This run uses the ASAP7 PDK with modified .lib files. The gates' delay, capacitance and power values were changed, so the results differ from those of the original ASAP7. The other PDK files (.lef, .gds, wire RC) are unchanged.

$ cat config.mk
export PLATFORM = asap7
export DESIGN_NAME = pool_window_gen
export DESIGN_NICKNAME = d
export VERILOG_FILES = /design/src/rtl/pool_window_gen.sv
export SDC_FILE = /design/constraint.sdc
export NUM_CORES = 1
export LEC_CHECK = 0
export ABC_AREA = 1
export BC_NLDM_LIB_FILES = /design/modified/asap7sc7p5t_AO_RVT_FF_nldm_211120.lib /design/modified/asap7sc7p5t_INVBUF_RVT_FF_nldm_220122.lib /design/modified/asap7sc7p5t_OA_RVT_FF_nldm_211120.lib /design/modified/asap7sc7p5t_SIMPLE_RVT_FF_nldm_211120.lib /design/modified/asap7sc7p5t_SEQ_RVT_FF_nldm_220123.lib
export BUFFER_PORTS_ARGS = -buffer_cell BUFx4_ASAP7_75t_R
export CAP_MARGIN = 25
export CORE_ASPECT_RATIO = 0.75
export CORE_UTILIZATION = 55
export CORNER = BC
export CTS_CLUSTER_SIZE = 30
export DETAILED_ROUTE_END_ITERATION = 10
export GPL_TIMING_DRIVEN = 0
export PLACE_DENSITY = 0.79
export SLEW_MARGIN = 20
export SYNTH_ARGS = -nofsm -noshare
export SYNTH_HDL_FRONTEND = slang
export SYNTH_SLANG_ARGS = --single-unit
$ cat constraint.sdc
# times in ps, capacitances in fF
create_clock -name clk -period 325 [get_ports clk]
set_input_delay 65 -clock clk [delete_from_list [all_inputs] [get_ports clk]]
set_output_delay 65 -clock clk [all_outputs]
set_load 2 [all_outputs]
$ cat src/rtl/pool_window_gen.sv
// 2x2 non-overlapping window generator over a raster pixel stream; optional signed max output under POOL_WINDOW_MAX_EN.
// Window registered 1 cycle after its bottom-right pixel is accepted; input stalls while an unconsumed window is held.
module pool_window_gen #(
  parameter int BITWIDTH   = 8,
  parameter int MAP_WIDTH  = 28,
  parameter int MAP_HEIGHT = 28
) (
  input  logic                       clk,
  input  logic                       rst_n,
  input  logic                       in_valid,
  output logic                       in_ready,
  input  logic signed [BITWIDTH-1:0] in_data,
  output logic                       out_valid,
  input  logic                       out_ready,
  output logic signed [BITWIDTH-1:0] a,
  output logic signed [BITWIDTH-1:0] b,
  output logic signed [BITWIDTH-1:0] c,
  output logic signed [BITWIDTH-1:0] d,
  output logic                       frame_done
`ifdef POOL_WINDOW_MAX_EN
  ,
  output logic signed [BITWIDTH-1:0] max_number
`endif
);

  localparam int CW = (MAP_WIDTH  > 1) ? $clog2(MAP_WIDTH)  : 1;
  localparam int RW = (MAP_HEIGHT > 1) ? $clog2(MAP_HEIGHT) : 1;
  localparam logic [CW-1:0] COL_LAST = CW'(MAP_WIDTH - 1);
  localparam logic [RW-1:0] ROW_LAST = RW'(MAP_HEIGHT - 1);
  localparam logic [CW-1:0] COL_ONE  = CW'(1);

  logic [CW-1:0]               col;
  logic [RW-1:0]               row;
  logic [CW-1:0]               col_even;
  logic signed [BITWIDTH-1:0]  line_buf [MAP_WIDTH];
  logic signed [BITWIDTH-1:0]  held;
  logic                        last_win;
  logic                        accept;
  logic                        odd_row;
  logic                        load;

  assign in_ready   = !out_valid || out_ready;
  assign accept     = in_valid && in_ready;
  assign odd_row    = row[0];
  assign load       = accept && odd_row && col[0];
  assign col_even   = col & ~COL_ONE;
  // Pulse coincides with the consuming handshake of the frame's last window.
  assign frame_done = out_valid && out_ready && last_win;

  // Top row of each window pair; contents need no reset since every entry is rewritten before it is read.
  always_ff @(posedge clk) begin
    if (accept && !odd_row) begin
      line_buf[col] <= in_data;
    end
  end

`ifdef POOL_WINDOW_MAX_EN
  logic signed [BITWIDTH-1:0] top_max;
  logic signed [BITWIDTH-1:0] bot_max;
  logic signed [BITWIDTH-1:0] win_max;

  always_comb begin
    top_max = (line_buf[col_even] > line_buf[col]) ? line_buf[col_even] : line_buf[col];
    bot_max = (held > in_data) ? held : in_data;
    win_max = (top_max > bot_max) ? top_max : bot_max;
  end
`endif

  always_ff @(posedge clk or negedge rst_n) begin
    if (!rst_n) begin
      col       <= '0;
      row       <= '0;
      held      <= '0;
      out_valid <= 1'b0;
      last_win  <= 1'b0;
      a         <= '0;
      b         <= '0;
      c         <= '0;
      d         <= '0;
`ifdef POOL_WINDOW_MAX_EN
      max_number <= '0;
`endif
    end else begin
      if (accept) begin
        if (col == COL_LAST) begin
          col <= '0;
          row <= (row == ROW_LAST) ? '0 : row + 1'b1;
        end else begin
          col <= col + 1'b1;
        end
        if (odd_row && !col[0]) begin
          held <= in_data;
        end
      end

      // A new window may replace the one being consumed in the same cycle.
      if (load) begin
        a         <= line_buf[col_even];
        b         <= line_buf[col];
        c         <= held;
        d         <= in_data;
        last_win  <= (row == ROW_LAST) && (col == COL_LAST);
        out_valid <= 1'b1;
`ifdef POOL_WINDOW_MAX_EN
        max_number <= win_max;
`endif
      end else if (out_ready) begin
        out_valid <= 1'b0;
      end
    end
  end

endmodule

$ cat asap7_excerpts/config.mk
# From asap7/config.mk (excerpt)
# A value set with ?= is a default, which the design's own settings replace.
export DONT_USE_CELLS          = *x1p*_ASAP7* *xp*_ASAP7*
export DONT_USE_CELLS          += SDF* ICG*
export MIN_ROUTING_LAYER       ?= M2
export MIN_CLK_ROUTING_LAYER   ?= M4
export MAX_ROUTING_LAYER       ?= M7
$ cat asap7_excerpts/tech.lef
# From asap7/lef/asap7_tech_1x_201209.lef (excerpt)
LAYER M1
  TYPE ROUTING ;
  DIRECTION VERTICAL ;
  PITCH 0.036 ;
  WIDTH 0.018 ;
END M1
LAYER M2
  TYPE ROUTING ;
  DIRECTION HORIZONTAL ;
  WIDTH 0.018 ;
  PITCH 0.045 0.036 ;
END M2
LAYER M3
  TYPE ROUTING ;
  DIRECTION VERTICAL ;
  PITCH 0.036 ;
  WIDTH 0.018 ;
END M3
LAYER M4
  TYPE ROUTING ;
  DIRECTION HORIZONTAL ;
  PITCH 0.048 ;
  WIDTH 0.024 ;
END M4
LAYER M5
  TYPE ROUTING ;
  DIRECTION VERTICAL ;
  PITCH 0.048 ;
  WIDTH 0.024 ;
END M5
LAYER M6
  TYPE ROUTING ;
  DIRECTION HORIZONTAL ;
  PITCH 0.064 ;
  WIDTH 0.032 ;
END M6
LAYER M7
  TYPE ROUTING ;
  DIRECTION VERTICAL ;
  PITCH 0.064 ;
  WIDTH 0.032 ;
  TYPE ROUTING ;
  DIRECTION VERTICAL ;
END M7
# From asap7/lef/asap7sc7p5t_28_R_1x_220121a.lef (excerpt)
SITE asap7sc7p5t
  CLASS CORE ;
  SIZE 0.054 BY 0.270 ;
END asap7sc7p5t
$ cat asap7_excerpts/setRC.tcl
# From asap7/setRC.tcl (excerpt)
# kohm/um and fF/um, for estimates until the routed wires are extracted.
set_layer_rc -layer M2 -resistance 4.62311E-02 -capacitance 1.84542E-01
set_layer_rc -layer M3 -resistance 3.63251E-02 -capacitance 1.53955E-01
set_layer_rc -layer M4 -resistance 2.03083E-02 -capacitance 1.89434E-01
set_layer_rc -layer M5 -resistance 1.93005E-02 -capacitance 1.71593E-01
set_layer_rc -layer M6 -resistance 1.18619E-02 -capacitance 1.76146E-01
set_layer_rc -layer M7 -resistance 1.25311E-02 -capacitance 1.47030E-01
set_wire_rc -signal -resistance 3.23151E-02 -capacitance 1.73323E-01
set_wire_rc -clock -resistance 5.13971E-02 -capacitance 1.44549E-01
$ cat asap7_excerpts/modified/cells.lib
/* modified .lib (not the original values) */
/* Excerpt of the modified library that the flow read. Cells: for some kinds of gate, the type with
   the most total area after synthesis (run 1). It also covers part of the worst setup path after
   layout (run 1). Some of that path's arcs have their delay table, with only the index points near
   the path's slews and loads. Where several tables fit an arc's edges, the slowest sets its delay;
   tables that set no delay on this path are left out. Further tables are examples, with their first
   few index points only. Units and nominal conditions, the same in each file, are given once. Other
   cells, attributes and tables are omitted. */
/* /design/modified/asap7sc7p5t_AO_RVT_FF_nldm_211120.lib (modified) */
library (asap7sc7p5t_AO_RVT_FF_nldm_211120) {
  delay_model : table_lookup;
  capacitive_load_unit (1,ff);
  leakage_power_unit : "1pW";
  time_unit : "1ps";
  voltage_unit : "1V";
  input_threshold_pct_fall : 50;
  input_threshold_pct_rise : 50;
  nom_voltage : 0.77;
  output_threshold_pct_fall : 50;
  output_threshold_pct_rise : 50;
  slew_lower_threshold_pct_fall : 10;
  slew_lower_threshold_pct_rise : 10;
  slew_upper_threshold_pct_fall : 90;
  slew_upper_threshold_pct_rise : 90;
  lu_table_template (delay_template_7x7_x1) {
    variable_1 : input_net_transition;
    variable_2 : total_output_net_capacitance;
  }
  cell (AO21x1_ASAP7_75t_R) {
    area : 0.08748;
    leakage_power () {
      value : 146.807;
    }
    pin (Y) {
      direction : output;
      function : "(A1 * A2) + (B)";
      timing () {
        related_pin : "A1";
        timing_sense : positive_unate;
        timing_type : combinational;
        cell_rise (delay_template_7x7_x1) {
          index_1 ("5, 10");
          index_2 ("0.72, 1.44");
          values ( \
            "20.3041, 24.0497", \
            "21.7498, 25.5016" \
          );
        }
      }
    }
    pin (A1) {
      direction : input;
      capacitance : 0.496006;
      rise_capacitance : 0.496006;
      fall_capacitance : 0.489278;
    }
    pin (A2) {
      direction : input;
      capacitance : 0.507338;
      rise_capacitance : 0.507338;
      fall_capacitance : 0.507201;
    }
    pin (B) {
      direction : input;
      capacitance : 0.50757;
      rise_capacitance : 0.501454;
      fall_capacitance : 0.50757;
    }
  }
}
/* /design/modified/asap7sc7p5t_INVBUF_RVT_FF_nldm_220122.lib (modified) */
library (asap7sc7p5t_INVBUF_RVT_FF_nldm_211120) {
  lu_table_template (delay_template_7x7_x1) {
    variable_1 : input_net_transition;
    variable_2 : total_output_net_capacitance;
  }
  cell (BUFx2_ASAP7_75t_R) {
    area : 0.0729;
    leakage_power () {
      value : 136.556;
    }
    pin (Y) {
      direction : output;
      function : "A";
    }
    pin (A) {
      direction : input;
      capacitance : 0.513567;
      rise_capacitance : 0.513567;
      fall_capacitance : 0.513268;
    }
  }
  cell (BUFx3_ASAP7_75t_R) {
    area : 0.08748;
    pin (Y) {
      direction : output;
      function : "A";
      timing () {
        related_pin : "A";
        timing_sense : positive_unate;
        timing_type : combinational;
        cell_rise (delay_template_7x7_x1) {
          index_1 ("40, 80, 160");
          index_2 ("5.76, 11.52, 23.04");
          values ( \
            "35.1283, 42.9487, 57.9017", \
            "42.1486, 49.9987, 65.0415", \
            "51.1823, 59.0142, 73.9554" \
          );
        }
      }
    }
    pin (A) {
      direction : input;
      capacitance : 0.617227;
      rise_capacitance : 0.617096;
      fall_capacitance : 0.617227;
    }
  }
  cell (INVx1_ASAP7_75t_R) {
    area : 0.04374;
    leakage_power () {
      value : 47.6197;
    }
    pin (Y) {
      direction : output;
      function : "!A";
    }
    pin (A) {
      direction : input;
      capacitance : 0.74525;
      rise_capacitance : 0.745209;
      fall_capacitance : 0.74525;
    }
  }
  cell (INVx2_ASAP7_75t_R) {
    area : 0.05832;
    pin (Y) {
      direction : output;
      function : "!A";
      timing () {
        related_pin : "A";
        timing_sense : negative_unate;
        timing_type : combinational;
        cell_rise (delay_template_7x7_x1) {
          index_1 ("10, 20");
          index_2 ("1.44, 2.88, 5.76, 11.52");
          values ( \
            "8.16069, 11.0881, 16.0295, 25.9531", \
            "10.7366, 14.6418, 20.5906, 30.5096" \
          );
        }
      }
    }
    pin (A) {
      direction : input;
      capacitance : 1.43929;
      rise_capacitance : 1.43824;
      fall_capacitance : 1.43929;
    }
  }
}
/* /design/modified/asap7sc7p5t_OA_RVT_FF_nldm_211120.lib (modified) */
library (asap7sc7p5t_OA_RVT_FF_nldm_211120) {
  lu_table_template (delay_template_7x7_x1) {
    variable_1 : input_net_transition;
    variable_2 : total_output_net_capacitance;
  }
  power_lut_template (power_template_7x7_x1) {
    variable_1 : input_transition_time;
    variable_2 : total_output_net_capacitance;
  }
  cell (OAI21x1_ASAP7_75t_R) {
    area : 0.11664;
    leakage_power () {
      value : 184.981;
    }
    pin (Y) {
      direction : output;
      function : "(!A1 * !A2) + (!B)";
      timing () {
        related_pin : "B";
        timing_sense : negative_unate;
        timing_type : combinational;
        when : "(!A1 * A2)";
        cell_rise (delay_template_7x7_x1) {
          index_1 ("10, 20");
          index_2 ("0.72, 1.44");
          values ( \
            "9.52109, 11.6779", \
            "12.3902, 15.3238" \
          );
        }
      }
      internal_power () {
        related_pin : "B";
        when : "(!A1 * A2)";
        rise_power (power_template_7x7_x1) {
          index_1 ("5, 10, 20");
          index_2 ("0.72, 1.44, 2.88");
          values ( \
            "0.493164, 0.5027, 0.515963", \
            "0.481739, 0.487494, 0.499652", \
            "0.481876, 0.486243, 0.490793" \
          );
        }
      }
    }
    pin (A1) {
      direction : input;
      capacitance : 1.12768;
      rise_capacitance : 1.12768;
      fall_capacitance : 1.11468;
    }
    pin (A2) {
      direction : input;
      capacitance : 0.981817;
      rise_capacitance : 0.980625;
      fall_capacitance : 0.981817;
    }
    pin (B) {
      direction : input;
      capacitance : 1.25479;
      rise_capacitance : 1.25423;
      fall_capacitance : 1.25479;
    }
  }
}
/* /design/modified/asap7sc7p5t_SIMPLE_RVT_FF_nldm_211120.lib (modified) */
library (asap7sc7p5t_SIMPLE_RVT_FF_nldm_250407) {
  lu_table_template (delay_template_7x7) {
    variable_1 : input_net_transition;
    variable_2 : total_output_net_capacitance;
  }
  power_lut_template (power_template_7x7) {
    variable_1 : input_transition_time;
    variable_2 : total_output_net_capacitance;
  }
  cell (AND2x4_ASAP7_75t_R) {
    area : 0.1458;
    pin (Y) {
      direction : output;
      function : "(A * B)";
      timing () {
        related_pin : "B";
        timing_sense : positive_unate;
        timing_type : combinational;
        cell_fall (delay_template_7x7) {
          index_1 ("40, 80");
          index_2 ("11.52, 23.04");
          values ( \
            "43.6791, 54.2265", \
            "54.0501, 64.7837" \
          );
        }
      }
    }
    pin (A) {
      direction : input;
      capacitance : 1.20727;
      rise_capacitance : 1.20727;
      fall_capacitance : 1.18308;
    }
    pin (B) {
      direction : input;
      capacitance : 1.16341;
      rise_capacitance : 1.16135;
      fall_capacitance : 1.16341;
    }
  }
  cell (AND3x1_ASAP7_75t_R) {
    area : 0.08748;
    cell_leakage_power : 107.685;
    leakage_power () {
      value : 107.685;
    }
    pin (Y) {
      direction : output;
      function : "(A * B * C)";
    }
    pin (A) {
      direction : input;
      capacitance : 0.699055;
      rise_capacitance : 0.698092;
      fall_capacitance : 0.699055;
    }
    pin (B) {
      direction : input;
      capacitance : 0.655318;
      rise_capacitance : 0.655318;
      fall_capacitance : 0.643365;
    }
    pin (C) {
      direction : input;
      capacitance : 0.690596;
      rise_capacitance : 0.690596;
      fall_capacitance : 0.677821;
    }
  }
  cell (NAND2x1_ASAP7_75t_R) {
    area : 0.08748;
    cell_leakage_power : 117.567;
    leakage_power () {
      value : 117.567;
    }
    pin (Y) {
      direction : output;
      function : "(!A) + (!B)";
      timing () {
        related_pin : "B";
        timing_sense : negative_unate;
        timing_type : combinational;
        cell_fall (delay_template_7x7) {
          index_1 ("40, 80");
          index_2 ("0.72, 1.44");
          values ( \
            "8.02233, 10.9273", \
            "9.33824, 13.0912" \
          );
        }
      }
      internal_power () {
        related_pin : "B";
        rise_power (power_template_7x7) {
          index_1 ("5, 10");
          index_2 ("0.72, 1.44");
          values ( \
            "0.352229, 0.3851", \
            "0.321254, 0.349773" \
          );
        }
      }
    }
    pin (A) {
      direction : input;
      capacitance : 0.927923;
      rise_capacitance : 0.927923;
      fall_capacitance : 0.898967;
    }
    pin (B) {
      direction : input;
      capacitance : 0.929273;
      rise_capacitance : 0.927888;
      fall_capacitance : 0.929273;
    }
  }
  cell (NOR2x1_ASAP7_75t_R) {
    area : 0.08748;
    cell_leakage_power : 118.811;
    leakage_power () {
      value : 118.811;
    }
    pin (Y) {
      direction : output;
      function : "(!A * !B)";
      timing () {
        related_pin : "B";
        timing_sense : negative_unate;
        timing_type : combinational;
        cell_fall (delay_template_7x7) {
          index_1 ("10, 20, 40");
          index_2 ("5.76, 11.52");
          values ( \
            "20.1551, 34.0934", \
            "23.4118, 37.4002", \
            "29.6963, 44.0755" \
          );
        }
      }
    }
    pin (A) {
      direction : input;
      capacitance : 1.02407;
      rise_capacitance : 0.989585;
      fall_capacitance : 1.02407;
    }
    pin (B) {
      direction : input;
      capacitance : 1.03794;
      rise_capacitance : 1.03794;
      fall_capacitance : 1.0361;
    }
  }
  cell (OR4x1_ASAP7_75t_R) {
    area : 0.10206;
    cell_leakage_power : 101.752;
    leakage_power () {
      value : 101.752;
    }
    pin (Y) {
      direction : output;
      function : "(A) + (B) + (C) + (D)";
      timing () {
        related_pin : "A";
        timing_sense : positive_unate;
        timing_type : combinational;
        cell_rise (delay_template_7x7) {
          index_1 ("5, 10");
          index_2 ("0.72, 1.44");
          values ( \
            "14.7009, 17.7362", \
            "16.8014, 19.8404" \
          );
        }
      }
    }
    pin (A) {
      direction : input;
      capacitance : 0.610945;
      rise_capacitance : 0.610945;
      fall_capacitance : 0.609503;
    }
    pin (B) {
      direction : input;
      capacitance : 0.57069;
      rise_capacitance : 0.559994;
      fall_capacitance : 0.57069;
    }
    pin (C) {
      direction : input;
      capacitance : 0.569471;
      rise_capacitance : 0.557689;
      fall_capacitance : 0.569471;
    }
    pin (D) {
      direction : input;
      capacitance : 0.586312;
      rise_capacitance : 0.573503;
      fall_capacitance : 0.586312;
    }
  }
  cell (TIEHIx1_ASAP7_75t_R) {
    area : 0.04374;
    cell_leakage_power : 2.32644;
    leakage_power () {
      value : 2.32644;
    }
    pin (H) {
      direction : output;
      function : "1";
    }
  }
  cell (XOR2x2_ASAP7_75t_R) {
    area : 0.16038;
    cell_leakage_power : 444.77;
    leakage_power () {
      value : 444.77;
    }
    pin (Y) {
      direction : output;
      function : "(A * !B) + (!A * B)";
      timing () {
        related_pin : "A";
        timing_sense : non_unate;
        timing_type : combinational;
        cell_rise (delay_template_7x7) {
          index_1 ("5, 10");
          index_2 ("1.44, 2.88");
          values ( \
            "31.6857, 35.2319", \
            "33.6984, 37.2503" \
          );
        }
      }
    }
    pin (A) {
      direction : input;
      capacitance : 1.06553;
      rise_capacitance : 0.983029;
      fall_capacitance : 1.06553;
    }
    pin (B) {
      direction : input;
      capacitance : 1.15746;
      rise_capacitance : 1.15746;
      fall_capacitance : 1.15046;
    }
  }
}
/* /design/modified/asap7sc7p5t_SEQ_RVT_FF_nldm_220123.lib (modified) */
library (asap7sc7p5t_SEQ_RVT_FF_nldm_220123) {
  lu_table_template (delay_template_7x7) {
    variable_1 : input_net_transition;
    variable_2 : total_output_net_capacitance;
  }
  power_lut_template (passive_power_template_7x1) {
    variable_1 : input_transition_time;
  }
  cell (DFFASRHQNx1_ASAP7_75t_R) {
    area : 0.37908;
    pin (QN) {
      direction : output;
      function : "IQN";
      timing () {
        related_pin : "CLK";
        timing_sense : non_unate;
        timing_type : rising_edge;
        cell_fall (delay_template_7x7) {
          index_1 ("10, 20");
          index_2 ("0.72, 1.44, 2.88, 5.76");
          values ( \
            "45.285, 49.9537, 57.4705, 68.9306", \
            "48.6196, 53.2809, 60.8079, 72.2687" \
          );
        }
      }
    }
    pin (CLK) {
      direction : input;
      capacitance : 0.382396;
      rise_capacitance : 0.382396;
      fall_capacitance : 0.382248;
    }
    pin (D) {
      direction : input;
      capacitance : 0.473806;
      rise_capacitance : 0.473806;
      fall_capacitance : 0.471588;
    }
    pin (RESETN) {
      direction : input;
      capacitance : 0.610211;
      rise_capacitance : 0.610211;
      fall_capacitance : 0.60823;
    }
    pin (SETN) {
      direction : input;
      capacitance : 0.88499;
      rise_capacitance : 0.883204;
      fall_capacitance : 0.88499;
    }
    ff (IQN,IQNN) {
      clear : "!SETN";
      clocked_on : "CLK";
      next_state : "!D";
      preset : "!RESETN";
    }
  }
  cell (DFFHQNx1_ASAP7_75t_R) {
    area : 0.2916;
    leakage_power () {
      value : 432.503;
    }
    pin (QN) {
      direction : output;
      function : "IQN";
    }
    pin (CLK) {
      direction : input;
      capacitance : 0.396728;
      rise_capacitance : 0.393261;
      fall_capacitance : 0.396728;
      internal_power () {
        when : "(!D * !QN)";
        fall_power (passive_power_template_7x1) {
          index_1 ("5, 10, 20");
          values ( \
            "0.788333, 0.78197, 0.776306" \
          );
        }
      }
    }
    pin (D) {
      direction : input;
      capacitance : 0.472226;
      rise_capacitance : 0.472226;
      fall_capacitance : 0.470635;
    }
    ff (IQN,IQNN) {
      clocked_on : "CLK";
      next_state : "!D";
    }
  }
}
The following results are with the modified .lib, not the original.
== Yosys cells after proc, flatten, opt, wreduce, memory -nomap -nowiden ==
Memories as Yosys holds them, arrays and structs flattened. A register that Yosys moved wholly into a read port is not among the register bits.
Index checks and enable logic that the tools add are counted.

* Eq/ne operators: 2
* Reductions and logical operators: 17
* Muxes and demuxes: 6
* Add/subtract/negate cells: 2

{| class="wikitable"
|+ Operators with widths
! cell !! number
|-
| $add A5 B1 Y5 const B || 2
|-
| $eq A5 B5 Y1 const B || 2
|-
| $mux W5 || 2
|-
| $logic_and A1 B1 Y1 || 8
|-
| $logic_not A1 Y1 || 5
|-
| $mux W1 || 4
|-
| $reduce_and A2 Y1 || 2
|-
| $reduce_bool A2 Y1 || 1
|-
| $logic_or A1 B1 Y1 || 1
|}

* Logic and storage cells: 35
* Memories: 1
* Bits in writable memories: 224
* Flip-flop bits (word level): 36

{| class="wikitable"
|+ Memories
! memory !! depth !! bits a word !! rd ports !! clocked after memory_dff !! wr ports !! RTL line !! RTL
|-
| line_buf || 28 || 8 || 2 || 2 || 1 || 35 || <nowiki>logic signed [BITWIDTH-1:0] line_buf [MAP_WIDTH];</nowiki>
|}

== Logic depth before layout (Yosys ltp) ==
Gate-level depths: netlist (run 1).

* Word-level depth: 6
* Gate-level depth with buffers: 14
* Gate-level depth less buffers: 12

== Worst setup path before layout (run 1) ==
OpenSTA, ideal clock, no wires.

* Path type: reg-to-reg
* From: register col[3]
* To: memory line_buf[19][5]
* Arrival time: 239.4 ps
* Cell stages (with the launch flop): 10
* Path buffers: 2
* Library setup time: 12.6 ps
* Setup slack: 73.0 ps
* Period minus slack after synthesis: 252.0 ps
* Data required time: 312.4 ps
* Cell sequence: DFFASRHQNx1 BUFx6f INVx6 NOR2x2 INVx5 NOR2x2 NAND2x2 BUFx6f NOR2x1 AO21x2

{| class="wikitable"
|+ RTL lines
! what !! RTL line !! RTL
|-
| from (decl) || 32 || <nowiki>logic [CW-1:0] col;</nowiki>
|-
| from (signal assigned) || 89 || <nowiki>col <= col + 1'b1;</nowiki>
|-
| to (decl) || 35 ||
|}

Straight into the memory's write port.

== Final worst setup path (run 1) ==
* From: register col[1]
* To: memory line_buf[1][6]

Straight into the memory's write port.

== Cells and area after synthesis (run 1), for the excerpt's cell types ==
{| class="wikitable"
|+ Cells by type
! cell type !! number !! area of all instances (um^2)
|-
| DFFHQNx1 || 224 || 65.318
|-
| NAND2x1 || 645 || 56.425
|-
| OAI21x1 || 170 || 19.829
|-
| DFFASRHQNx1 || 52 || 19.712
|-
| NOR2x1 || 222 || 19.421
|-
| INVx1 || 281 || 12.291
|-
| AO21x1 || 92 || 8.048
|-
| BUFx2 || 56 || 4.082
|-
| BUFx3 || 41 || 3.587
|-
| AND3x1 || 7 || 0.612
|-
| XOR2x2 || 3 || 0.481
|-
| AND2x4 || 3 || 0.437
|-
| INVx2 || 5 || 0.292
|-
| OR4x1 || 2 || 0.204
|-
| TIEHIx1 || 1 || 0.044
|-
| other types (18) || 226 || 33.184
|-
| all cells || 2030 || 243.967
|}

== Cell delays on the worst setup path of the routed design (run 1) ==
With extracted wires. A load is pins plus wire; the timer also models wire resistance, so a delay can differ from the table's value at that load.

* Path type: reg-to-reg
* Clock arrival at the launching flip-flop: 95.2 ps

{| class="wikitable"
|+ Arcs
! cell type !! arc !! edge in and out !! wire delay to the input (ps) !! slew at the input (ps) !! load (fF) !! cell delay (ps) !! arrival at the output (ps)
|-
| DFFASRHQNx1 || CLK to QN || rise to fall || 0.0 || 19.7 || 1.60 || 53.9 || 149.1
|-
| BUFx6f || A to Y || fall to fall || 0.3 || 24.0 || 7.38 || 28.2 || 177.6
|-
| INVx2 || A to Y || fall to rise || 1.8 || 16.6 || 3.39 || 14.3 || 193.6
|-
| NOR2x1 || B to Y || rise to fall || 0.4 || 18.5 || 10.29 || 32.5 || 226.5
|-
| AND2x4 || B to Y || fall to fall || 0.7 || 63.0 || 20.71 || 56.6 || 283.8
|-
| NAND2x2 || B to Y || fall to rise || 2.2 || 49.1 || 10.29 || 27.8 || 313.7
|-
| BUFx3 || A to Y || rise to rise || 2.4 || 40.6 || 14.04 || 45.4 || 361.4
|-
| NAND2x1 || B to Y || rise to fall || 2.3 || 48.7 || 1.41 || 11.2 || 375.0
|-
| OAI21x1 || B to Y || fall to rise || 0.1 || 15.3 || 0.58 || 10.5 || 385.6
|}

* Arrival time: 385.7 ps
* Data required time: 403.4 ps
* Setup slack: 17.7 ps

The following results are with the modified .lib, not the original.
==> metrics.txt, run 1 <==
die extent in y=20.2 um; Seq/Total Area, Yosys=34.9%; M3 layer wire length in the routed design=2710 um; number of buffers created by CTS=16; hold slack final=2.15 ps; Relative slew margins=55.5%; Yosys warning total=1; setup repair after global routing missed its margin=no; Fmax achieved=3250 MHz; run status=finished clean; Critical Path AT=386 ps; required arrival time at the worst endpoint=403 ps; Final Net Count=2,160; power density over the cells=28,100 mW/mm^2; count of different cell masters after synthesis=33; dominant cell by count in the synthesized netlist=NAND2x1_ASAP7_75t_R; Max Root-Sink Buffers=3; count of unresolved DRC violations after routing=0; #FFs+latches synth=276; global-route wire length before repair=8700 um; type of the worst min-delay path=in2reg; post-synthesis instance area=244 um^2; total die area=533 um^2; highest ir drop seen on vdd=10,300 uV; Async S/R FF share, synth=18.8%; starting density of the core=55.6%; top-area cell type share of the netlist area=26.8%; cell area after placement=255 um^2; maximum net fanout on the critical path=10; top cells by count, synth=NAND2x1_ASAP7_75t_R, INVx1_ASAP7_75t_R, DFFHQNx1_ASAP7_75t_R, NOR2x1_ASAP7_75t_R, OAI21x1_ASAP7_75t_R; clock slew seen by the registers of the worst setup and hold paths=20 ps; area of the placeable core=439 um^2; count of input and output buffers=44; actual slew at the worst max-slew pin=143 ps; final HPWL from detailed placement=4500 um; Post-CTS Setup Repair Bufs=0; final count of pins violating max slew=0; total M4 wirelength after detailed routing=924 um; residual overflow from global routing=0; post-cts repair resize count=0; Cell Rows=67; worst clock skew=8.75 ps; cell type with the largest total area after synthesis=DFFHQNx1_ASAP7_75t_R; per-cell routed wire length=2.61 um; cell area after layout=262 um^2; # IOs=47; Total Wirelength=5990 um; syn avg cell area=0.120 um^2; fin crit period=307 ps; # diodes=0; gp weighted congestion=0.660; Max Cap Viol=0; R2R cell count=8; Tcrit/Tclk final=94.5%; total iterations of the first detailed-routing run=6; Final Total Pwr=7360 uW; Setup Total Neg Slack=0 ps; routed length on M2=2280 um; Root Driver=BUFx8_ASAP7_75t_R; Worst setup EP type=register; growth of design area from synthesis to finish=7.28%; hold buffers post-CTS=5; number of H-tree levels=1; via count of the first global-routing pass=14,711; CTS tree=done; startpoint-to-endpoint class of the critical path=reg2reg; static power due to leakage=0.331 uW; pin count of the biggest net entering global routing=53; # clock sinks=276; routed via count divided by cell count=7.39; Worst Setup Start Kind=register; DR vias=16,948; Final Setup Violations=0; fraction of final layout cells sized beyond drive strength 1=12.1%; final hold violation count=0; predominant post-synthesis flop cell=DFFHQNx1_ASAP7_75t_R; hold depth=3; Clk Latency, worst-skew pair=98 ps; DIE WIDTH=26.3 um; largest cells by area after synthesis=DFFHQNx1_ASAP7_75t_R, NAND2x1_ASAP7_75t_R, OAI21x1_ASAP7_75t_R; count of mapped cells out of synthesis=2,030; overall routing resource usage=13.4%; Post-DRT Antenna Nets=0; drt initial violations=280
-- layer usage --
metal	global-route usage, %	part of all wire (%)
M7	0	0
M3	25.5	45
M5	1.08	1.1
M4	5.12	15
M6	0	0.22
M2	33.6	38
-- path summary, 6_finish.rpt --
check	startpoint	end	slack, ps
worst max-delay path	col[1]$_DFFE_PN0P_	line_buf[1][6]$_DFFE_PP_	18
worst min-delay path	in_data[7]	line_buf[18][7]$_DFFE_PP_	2
worst max register to register	col[1]$_DFFE_PN0P_	line_buf[1][6]$_DFFE_PP_	18
worst min register to register	line_buf[22][5]$_DFFE_PP_	line_buf[22][5]$_DFFE_PP_	49
max in group asynchronous	rst_n	row[4]$_DFFE_PN0P_	285
min in group asynchronous	rst_n	c[1]$_DFFE_PN0P_	6
-- critical path: stages (launching register included) --
cell                     delay [ps]
DFFASRHQNx1_ASAP7_75t_R          54
BUFx6f_ASAP7_75t_R               28
INVx2_ASAP7_75t_R                14
NOR2x1_ASAP7_75t_R               32
AND2x4_ASAP7_75t_R               57
NAND2x2_ASAP7_75t_R              28
BUFx3_ASAP7_75t_R                45
NAND2x1_ASAP7_75t_R              11
OAI21x1_ASAP7_75t_R              11
-- flip-flops by register name, summed over array words and instances, names as in the netlist --
name	count
line_buf	224
a	8
b	8
c	8
d	8
held	8
col	5
row	5
last_win	1
out_valid	1
-- logic make-up after synthesis --
group	after synthesis	share of synthesized area (%)
xor gates and xnor gates	4	0.263
DFF	276	34.9
and+or+nand+nor	1030	41.2
buffers and inverters	406	9.47
other	1	0.0179
AOI/OAI and AO/OA	313	14.2
-- metrics by stage --
step                cells  utilization [%]  setup slack [ps]
global placement     2259             58.0              19.5
CTS                  2292             59.7              25.6
floorplan            2081                -              73.0
detailed placement   2259             58.0              17.9
global route         2292             59.7              12.8
finish               2292             59.7              17.7
-- placed cells by master (no fill, tap or decap), types with 45 or more instances in the layout --
| master | n |
|---|---|
| NAND3x1_ASAP7_75t_R | 113 |
| BUFx2_ASAP7_75t_R | 61 |
| TIEHIx1_ASAP7_75t_R | 52 |
| DFFASRHQNx1_ASAP7_75t_R | 52 |
| BUFx4_ASAP7_75t_R | 45 |
| NOR2x1_ASAP7_75t_R | 222 |
| AO21x1_ASAP7_75t_R | 92 |
| OAI21x1_ASAP7_75t_R | 170 |
| INVx1_ASAP7_75t_R | 282 |
| DFFHQNx1_ASAP7_75t_R | 224 |
| NAND2x1_ASAP7_75t_R | 645 |
-- area by class of cell --
cell class	instances	area (um^2)
Tap cell	134	3.91
Buffer	115	10.1
Sequential cell	276	85.0
Tie cell	52	2.27
Fill cell	2327	177
Multi-Input combinational cell	1347	136
Clock buffer	22	6.09
Timing Repair Buffer	49	4.86
Inverter	291	13.0
Clock inverter	6	0.671
-- where the power goes --
group / internal (uW) / total (uW) / switching, uW
Clock: 445 / 854 / 409
Sequential: 2390 / 2640 / 254
Combinational: 1470 / 3870 / 2400
Total: 4300 / 7360 / 3060
(Power assumes the default switching activity.)
==> inputs of run 2 (changes only) <==
Settings changed: CORE_ASPECT_RATIO 0.75 to 0.8, CTS_CLUSTER_DIAMETER set to 5.
The following results are with the modified .lib, not the original.
==> metrics.txt, run 2 (same netlist as run 1, synthesis figures left out) <==
total die area=532 um^2 (was 533 um^2); number of H-tree levels=2 (was 1); type of the worst min-delay path=in2reg (unchanged); residual overflow from global routing=0 (unchanged); commonest non-fill, non-tap cells in the layout=NAND2x1_ASAP7_75t_R, INVx1_ASAP7_75t_R, DFFHQNx1_ASAP7_75t_R (unchanged); total area of multi-input combinational cells=136 um^2 (unchanged); cell family contributing the most delay on the critical path=simple AND/OR/NAND/NOR gates (unchanged); static power due to leakage=0.342 uW (was 0.331 uW); # IOs=47 (unchanged); count of input and output buffers=44 (unchanged); Total Wirelength=6030 um (was 5990 um); DIE WIDTH=25.5 um (was 26.3 um); Setup Total Neg Slack=0 ps (unchanged); uppermost metal layer occupied by signal nets=M6 (unchanged); gp weighted congestion=0.636 (was 0.660); count of placed standard cells including taps=2,263 (was 2,259); Relative slew margins=54.6% (was 55.5%); routed via count divided by cell count=7.30 (was 7.39); fraction of final layout cells sized beyond drive strength 1=13.5% (was 12.1%); cell area after placement=255 um^2 (about the same); final std cells w/o fill=2,331 (was 2,292); Worst setup EP type=register (unchanged); internal reg-to-reg setup slack=13 ps (was 18 ps); Fmax achieved=3200 MHz (was 3250 MHz); Max Cap Viol=0 (unchanged); Worst Setup Start Kind=register (unchanged); Final Setup Violations=0 (unchanged); Post-DRT Antenna Nets=0 (unchanged); # clock sinks=276 (unchanged); hold slack final=3.90 ps (was 2.15 ps); critical path cell sequence=BUFx6f > NAND2x1 > INVx3 > AND2x4 > NAND2x2 > BUFx3 > NAND2x1 > OAI21x1 (was BUFx6f > INVx2 > NOR2x1 > AND2x4 > NAND2x2 > BUFx3 > NAND2x1 > OAI21x1); max FFs per register=224 (unchanged); number of filler cells placed in the layout=2,293 (was 2,327); routed length on M2=2260 um (was 2280 um); # diodes=0 (unchanged); final hold violation count=0 (unchanged); register name with the most flops=line_buf (unchanged); cell area after layout=270 um^2 (was 262 um^2); area of the placeable core=438 um^2 (was 439 um^2); required arrival time at the worst endpoint=403 ps (about the same); Root Driver=BUFx8_ASAP7_75t_R (unchanged); Final Total Pwr=8020 uW (was 7360 uW); number of buffers created by CTS=34 (was 16); buffers and inverters on the worst path=3 (unchanged); worst clock skew=8.22 ps (was 8.75 ps); cell at the slowest stage of the critical path=DFFASRHQNx1_ASAP7_75t_R (was AND2x4_ASAP7_75t_R); global-route wire length before repair=8780 um (was 8700 um); total iterations of the first detailed-routing run=4 (was 6); highest ir drop seen on vdd=10,000 uV (was 10,300 uV); Clk Latency, worst-skew pair=100 ps (was 98 ps); overall routing resource usage=13.6% (was 13.4%); Critical Path AT=391 ps (was 386 ps); total M4 wirelength after detailed routing=922 um (was 924 um); clock slew seen by the registers of the worst setup and hold paths=14 ps (was 20 ps); Max Root-Sink Buffers=3 (unchanged); power density over the cells=29,700 mW/mm^2 (was 28,100 mW/mm^2); CTS tree=done (unchanged); drt initial violations=304 (was 280); fin crit period=312 ps (was 307 ps); die extent in y=20.8 um (was 20.2 um); growth of design area from synthesis to finish=10.6% (was 7.28%); Tcrit/Tclk final=96.1% (was 94.5%); via count of the first global-routing pass=14,803 (was 14,711); count of unresolved DRC violations after routing=0 (unchanged); startpoint-to-endpoint class of the critical path=reg2reg (unchanged); starting density of the core=55.7% (was 55.6%); pin count of the biggest net entering global routing=53 (unchanged); final HPWL from detailed placement=4480 um (was 4500 um); setup repair after global routing missed its margin=no (unchanged); most common cell after layout, fill and taps aside=NAND2x1_ASAP7_75t_R (unchanged); cell type with the highest occurrence count on the critical path=NAND2x1_ASAP7_75t_R; maximum net fanout on the critical path=10 (unchanged); Final Net Count=2,179 (was 2,160); M3 layer wire length in the routed design=2770 um (was 2710 um); final count of pins violating max slew=0 (unchanged); Cell Rows=69 (was 67); run status=finished clean (unchanged); longest individual stage delay on the worst path=50 ps (was 57 ps); footprint of the flip-flops and latches=85.0 um^2 (unchanged); DR vias=17,011 (was 16,948); post-cts repair resize count=0 (unchanged); actual slew at the worst max-slew pin=145 ps (was 143 ps); per-cell routed wire length=2.59 um (was 2.61 um)
run 2: changes by cell type in the layout (fill, tap and decap cells not counted):
cell and change:
INVx1_ASAP7_75t_R +1, BUFx16f_ASAP7_75t_R +18, BUFx8_ASAP7_75t_R -1, INVx2_ASAP7_75t_R +3, BUFx2_ASAP7_75t_R +1, BUFx24_ASAP7_75t_R +2
CKINVDCx12_ASAP7_75t_R -1, CKINVDCx5p33_ASAP7_75t_R +2, INVx6_ASAP7_75t_R +1, BUFx12_ASAP7_75t_R -1, INVx5_ASAP7_75t_R +3, INVx4_ASAP7_75t_R +4
BUFx5_ASAP7_75t_R +3
run 2: final cells by class:
class / instances / area share [%]
buffer: 115 / 3.73
clock buffer: 43 / 4.70
clock inverter: 19 / 0.713
inverter: 291 / 4.83
multi-input combinational: 1347 / 50.3
sequential: 276 / 31.5
tap: 138 / 1.49
tie: 52 / 0.843
timing repair buffer: 50 / 1.83
run 2: final timing paths:
check	start	endpoint	cells after the start
min in group asynchronous	rst_n	d[1]$_DFFE_PN0P_	2
min reg2reg	line_buf[22][5]$_DFFE_PP_	line_buf[22][5]$_DFFE_PP_	1
max reg2reg	col[0]$_DFFE_PN0P_	line_buf[0][5]$_DFFE_PP_	8
max	col[0]$_DFFE_PN0P_	line_buf[0][5]$_DFFE_PP_	8
max in group asynchronous	rst_n	a[7]$_DFFE_PN0P_	2
min	in_data[3]	line_buf[21][3]$_DFFE_PP_	3
run 2: metal layers:
metal	track usage, %	up-vias
M1	-	6386
M2	34.5	9287
M3	26.0	1215
M4	4.60	117
M5	1.44	6
M6	0	0
M7	0	-
run 2: where the power goes:
| group | leakage (uW) | total (uW) | internal (uW) | switching [uW] |
|---|---|---|---|---|
| Sequential | 0.121 | 2660 | 2400 | 260 |
| Combinational | 0.200 | 3860 | 1470 | 2390 |
| Clock | 0.0215 | 1500 | 940 | 562 |
run 2: worst min-delay path, delay by kind of cell:
kind                   cells  cell delay, ps
AND/OR/NAND/NOR            1              10
buffers and inverters      1              29
AO/OA/AOI/OAI              1               9
run 2: timing repair:
action | CTS | global route
endpoints found under the hold margin | 57 | 1
hold buffers | 5 | 1
setup buffers | 0 | 0
run 2: stage by stage:
stage	setup WS [ps]	utilization (%)
after floorplan	73.0	-
after global placement	19.4	58.2
after detailed placement	17.8	58.2
after CTS	21.5	61.6
after global routing	10.4	61.6
final	12.7	61.6
==> inputs of run 3 (changes only) <==
Settings changed: SETUP_SLACK_MARGIN set to 15.0.
The following results are with the modified .lib, not the original.
==> metrics.txt, run 3 (same netlist as run 1, synthesis figures left out) <==
hold depth=3 (unchanged); Fmax achieved=3270 MHz (was 3200 MHz); area of the placeable core=438 um^2 (unchanged); Setup Total Neg Slack=0 ps (unchanged); internal reg-to-reg setup slack=19 ps (was 13 ps); number of buffers created by CTS=34 (unchanged); final HPWL from detailed placement=4480 um (unchanged); required arrival time at the worst endpoint=407 ps (was 403 ps); switching part of the total power=40.0% (about the same); type of the worst min-delay path=in2reg (unchanged); gp weighted congestion=0.636 (unchanged); most common cell after layout, fill and taps aside=NAND2x1_ASAP7_75t_R (unchanged); cell area after layout=270 um^2 (about the same); Post-CTS Setup Repair Bufs=0 (unchanged); Final Setup Violations=0 (unchanged); Clk Latency, worst-skew pair=100 ps (about the same); Relative slew margins=56.3% (was 54.6%); static power due to leakage=0.343 uW (was 0.342 uW); global-route wire length before repair=8780 um (unchanged); total iterations of the first detailed-routing run=4 (unchanged); startpoint of the lowest-slack hold path=in_data[3] (unchanged); Root Driver=BUFx8_ASAP7_75t_R (unchanged); R2R cell count=8 (unchanged); count of unresolved DRC violations after routing=0 (unchanged); Worst Hold Endpoint=line_buf[21][3]$_DFFE_PP_ (unchanged); Tcrit/Tclk final=94.1% (was 96.1%); cell family contributing the most delay on the critical path=simple AND/OR/NAND/NOR gates (unchanged); P_int=4810 uW (about the same); Final Net Count=2,179 (unchanged); total M4 wirelength after detailed routing=909 um (was 922 um); Worst Setup Start Kind=register (unchanged); Logic pwr share=48.2% (was 48.1%); number of filler cells placed in the layout=2,291 (was 2,293); clock slew seen by the registers of the worst setup and hold paths=15 ps (was 14 ps); Total Wirelength=6040 um (was 6030 um); Cell Rows=69 (unchanged); run status=finished clean (unchanged); starting density of the core=55.7% (unchanged); total die area=532 um^2 (unchanged); Max Root-Sink Buffers=3 (unchanged); share of power burned in registers=33.1% (about the same); power density over the cells=29,700 mW/mm^2 (about the same); net switching power=3210 uW (about the same); max FFs per register=224 (unchanged); critical path cell sequence=BUFx6f > INVx2 > NOR2x1 > AND2x4 > NAND2x2 > BUFx3 > NAND2x1 > OAI21x1 (was BUFx6f > NAND2x1 > INVx3 > AND2x4 > NAND2x2 > BUFx3 > NAND2x1 > OAI21x1); register name with the most flops=line_buf (unchanged); pin count of the biggest net entering global routing=53 (unchanged); # clock sinks=276 (unchanged); Critical Path AT=388 ps (was 391 ps); total area of multi-input combinational cells=136 um^2 (about the same); growth of design area from synthesis to finish=10.6% (about the same); worst reg2reg endpoint=line_buf[1][6]$_DFFE_PP_ (was line_buf[0][5]$_DFFE_PP_); worst reg2reg startpoint=col[1]$_DFFE_PN0P_ (was col[0]$_DFFE_PN0P_); fraction of power consumed by the clock network=18.7% (about the same); M3 layer wire length in the routed design=2780 um (was 2770 um); commonest non-fill, non-tap cells in the layout=NAND2x1_ASAP7_75t_R, INVx1_ASAP7_75t_R, DFFHQNx1_ASAP7_75t_R (unchanged); maximum net fanout on the critical path=10 (unchanged); per-cell routed wire length=2.59 um (about the same); drt initial violations=261 (was 304); DR vias=17,007 (was 17,011); buffers and inverters on the worst path=3 (unchanged); Post-DRT Antenna Nets=0 (unchanged); longest individual stage delay on the worst path=57 ps (was 50 ps); count of input and output buffers=44 (unchanged); cell area after placement=255 um^2 (unchanged); number of H-tree levels=2 (unchanged); routed length on M2=2270 um (was 2260 um); cell at the slowest stage of the critical path=AND2x4_ASAP7_75t_R (was DFFASRHQNx1_ASAP7_75t_R); DIE WIDTH=25.5 um (unchanged); final hold violation count=0 (unchanged); residual overflow from global routing=0 (unchanged); final count of pins violating max slew=0 (unchanged); # IOs=47 (unchanged); actual slew at the worst max-slew pin=140 ps (was 145 ps); CTS tree=done (unchanged); worst clock skew=7.97 ps (was 8.22 ps); startpoint-to-endpoint class of the critical path=reg2reg (unchanged); fraction of final layout cells sized beyond drive strength 1=13.5% (about the same); setup repair after global routing missed its margin=yes (was no); fin crit period=306 ps (was 312 ps); die extent in y=20.8 um (unchanged); # diodes=0 (unchanged); Worst setup EP type=register (unchanged); overall routing resource usage=13.6% (unchanged); footprint of the flip-flops and latches=85.0 um^2 (unchanged); via count of the first global-routing pass=14,803 (unchanged); highest ir drop seen on vdd=9790 uV (was 10,000 uV); Max Cap Viol=0 (unchanged); routed via count divided by cell count=7.30 (about the same)
run 3: cell count changes in the layout (fill, tap and decap cells not counted):
cell and change:
NAND2x2_ASAP7_75t_R +1, AND2x6_ASAP7_75t_R +1, NAND2x1_ASAP7_75t_R -1, AND2x4_ASAP7_75t_R -1
run 3: worst reg2reg max path: stages (launching register included):
cell and delay, ps:
DFFASRHQNx1_ASAP7_75t_R 50, BUFx6f_ASAP7_75t_R 28, INVx2_ASAP7_75t_R 17, NOR2x1_ASAP7_75t_R 35, AND2x4_ASAP7_75t_R 58, NAND2x2_ASAP7_75t_R 30
BUFx3_ASAP7_75t_R 49, NAND2x1_ASAP7_75t_R 13, OAI21x1_ASAP7_75t_R 11
run 3: final cells by class:
class	instances	area share, %
tap	138	1.49
sequential	276	31.5
tie	52	0.843
clock inverter	19	0.713
inverter	291	4.82
multi-input combinational	1347	50.4
timing repair buffer	50	1.83
buffer	115	3.73
clock buffer	43	4.70
run 3: repair_timing:
item                                    in CTS  in global routing
hold buffers                                 5                  1
endpoints found under the setup margin       0                 10
endpoints found under the hold margin       57                  1
gates resized for setup                      0                  2
run 3: worst max path at each step:
stage	startpoint	endpoint	depth (start not counted)
2_1_floorplan	col[3]$_DFFE_PN0P_	line_buf[19][5]$_DFFE_PP_	9
3_3_place_gp	out_ready	b[0]$_DFFE_PN0P_	13
3_5_place_dp	out_ready	b[0]$_DFFE_PN0P_	13
4_1_cts	col[0]$_DFFE_PN0P_	line_buf[12][7]$_DFFE_PP_	8
5_1_grt	col[1]$_DFFE_PN0P_	line_buf[1][6]$_DFFE_PP_	8
6_report	col[1]$_DFFE_PN0P_	line_buf[1][6]$_DFFE_PP_	8
run 3: metal layers:
| layer | track usage, % | part of all wire, % | vias to the layer above |
|---|---|---|---|
| M3 | 26.0 | 46 | 1185 |
| M6 | 0 | 0.18 | 0 |
| M7 | 0 | 0 | - |
| M2 | 34.5 | 38 | 9338 |
| M1 | - | - | 6386 |
| M5 | 1.44 | 1.2 | 6 |
| M4 | 4.60 | 15 | 92 |
run 3: power groups by stage:
stage / Combinational (uW) / Sequential [uW] / Clock, uW
floorplan: 3200 / 2670 / 0
global placement: 3760 / 2700 / 0
detailed placement: 3800 / 2700 / 0
CTS: 3820 / 2660 / 1500
global route: 3990 / 2680 / 1550
finish: 3860 / 2660 / 1500
run 3: per-stage QoR:
stage | setup slack [ps] | std cells | hold slack, ps | util (%) | total power (uW)
floorplan | 73.0 | 2081 | 44.9 | - | 5870
detailed placement | 17.8 | 2263 | 48.4 | 58.2 | 6500
finish | 19.1 | 2331 | 3.25 | 61.7 | 8020
CTS | 21.5 | 2330 | 0.131 | 61.6 | 7970
global placement | 19.4 | 2263 | 46.5 | 58.2 | 6460
global route | 14.1 | 2331 | 0.678 | 61.7 | 8220
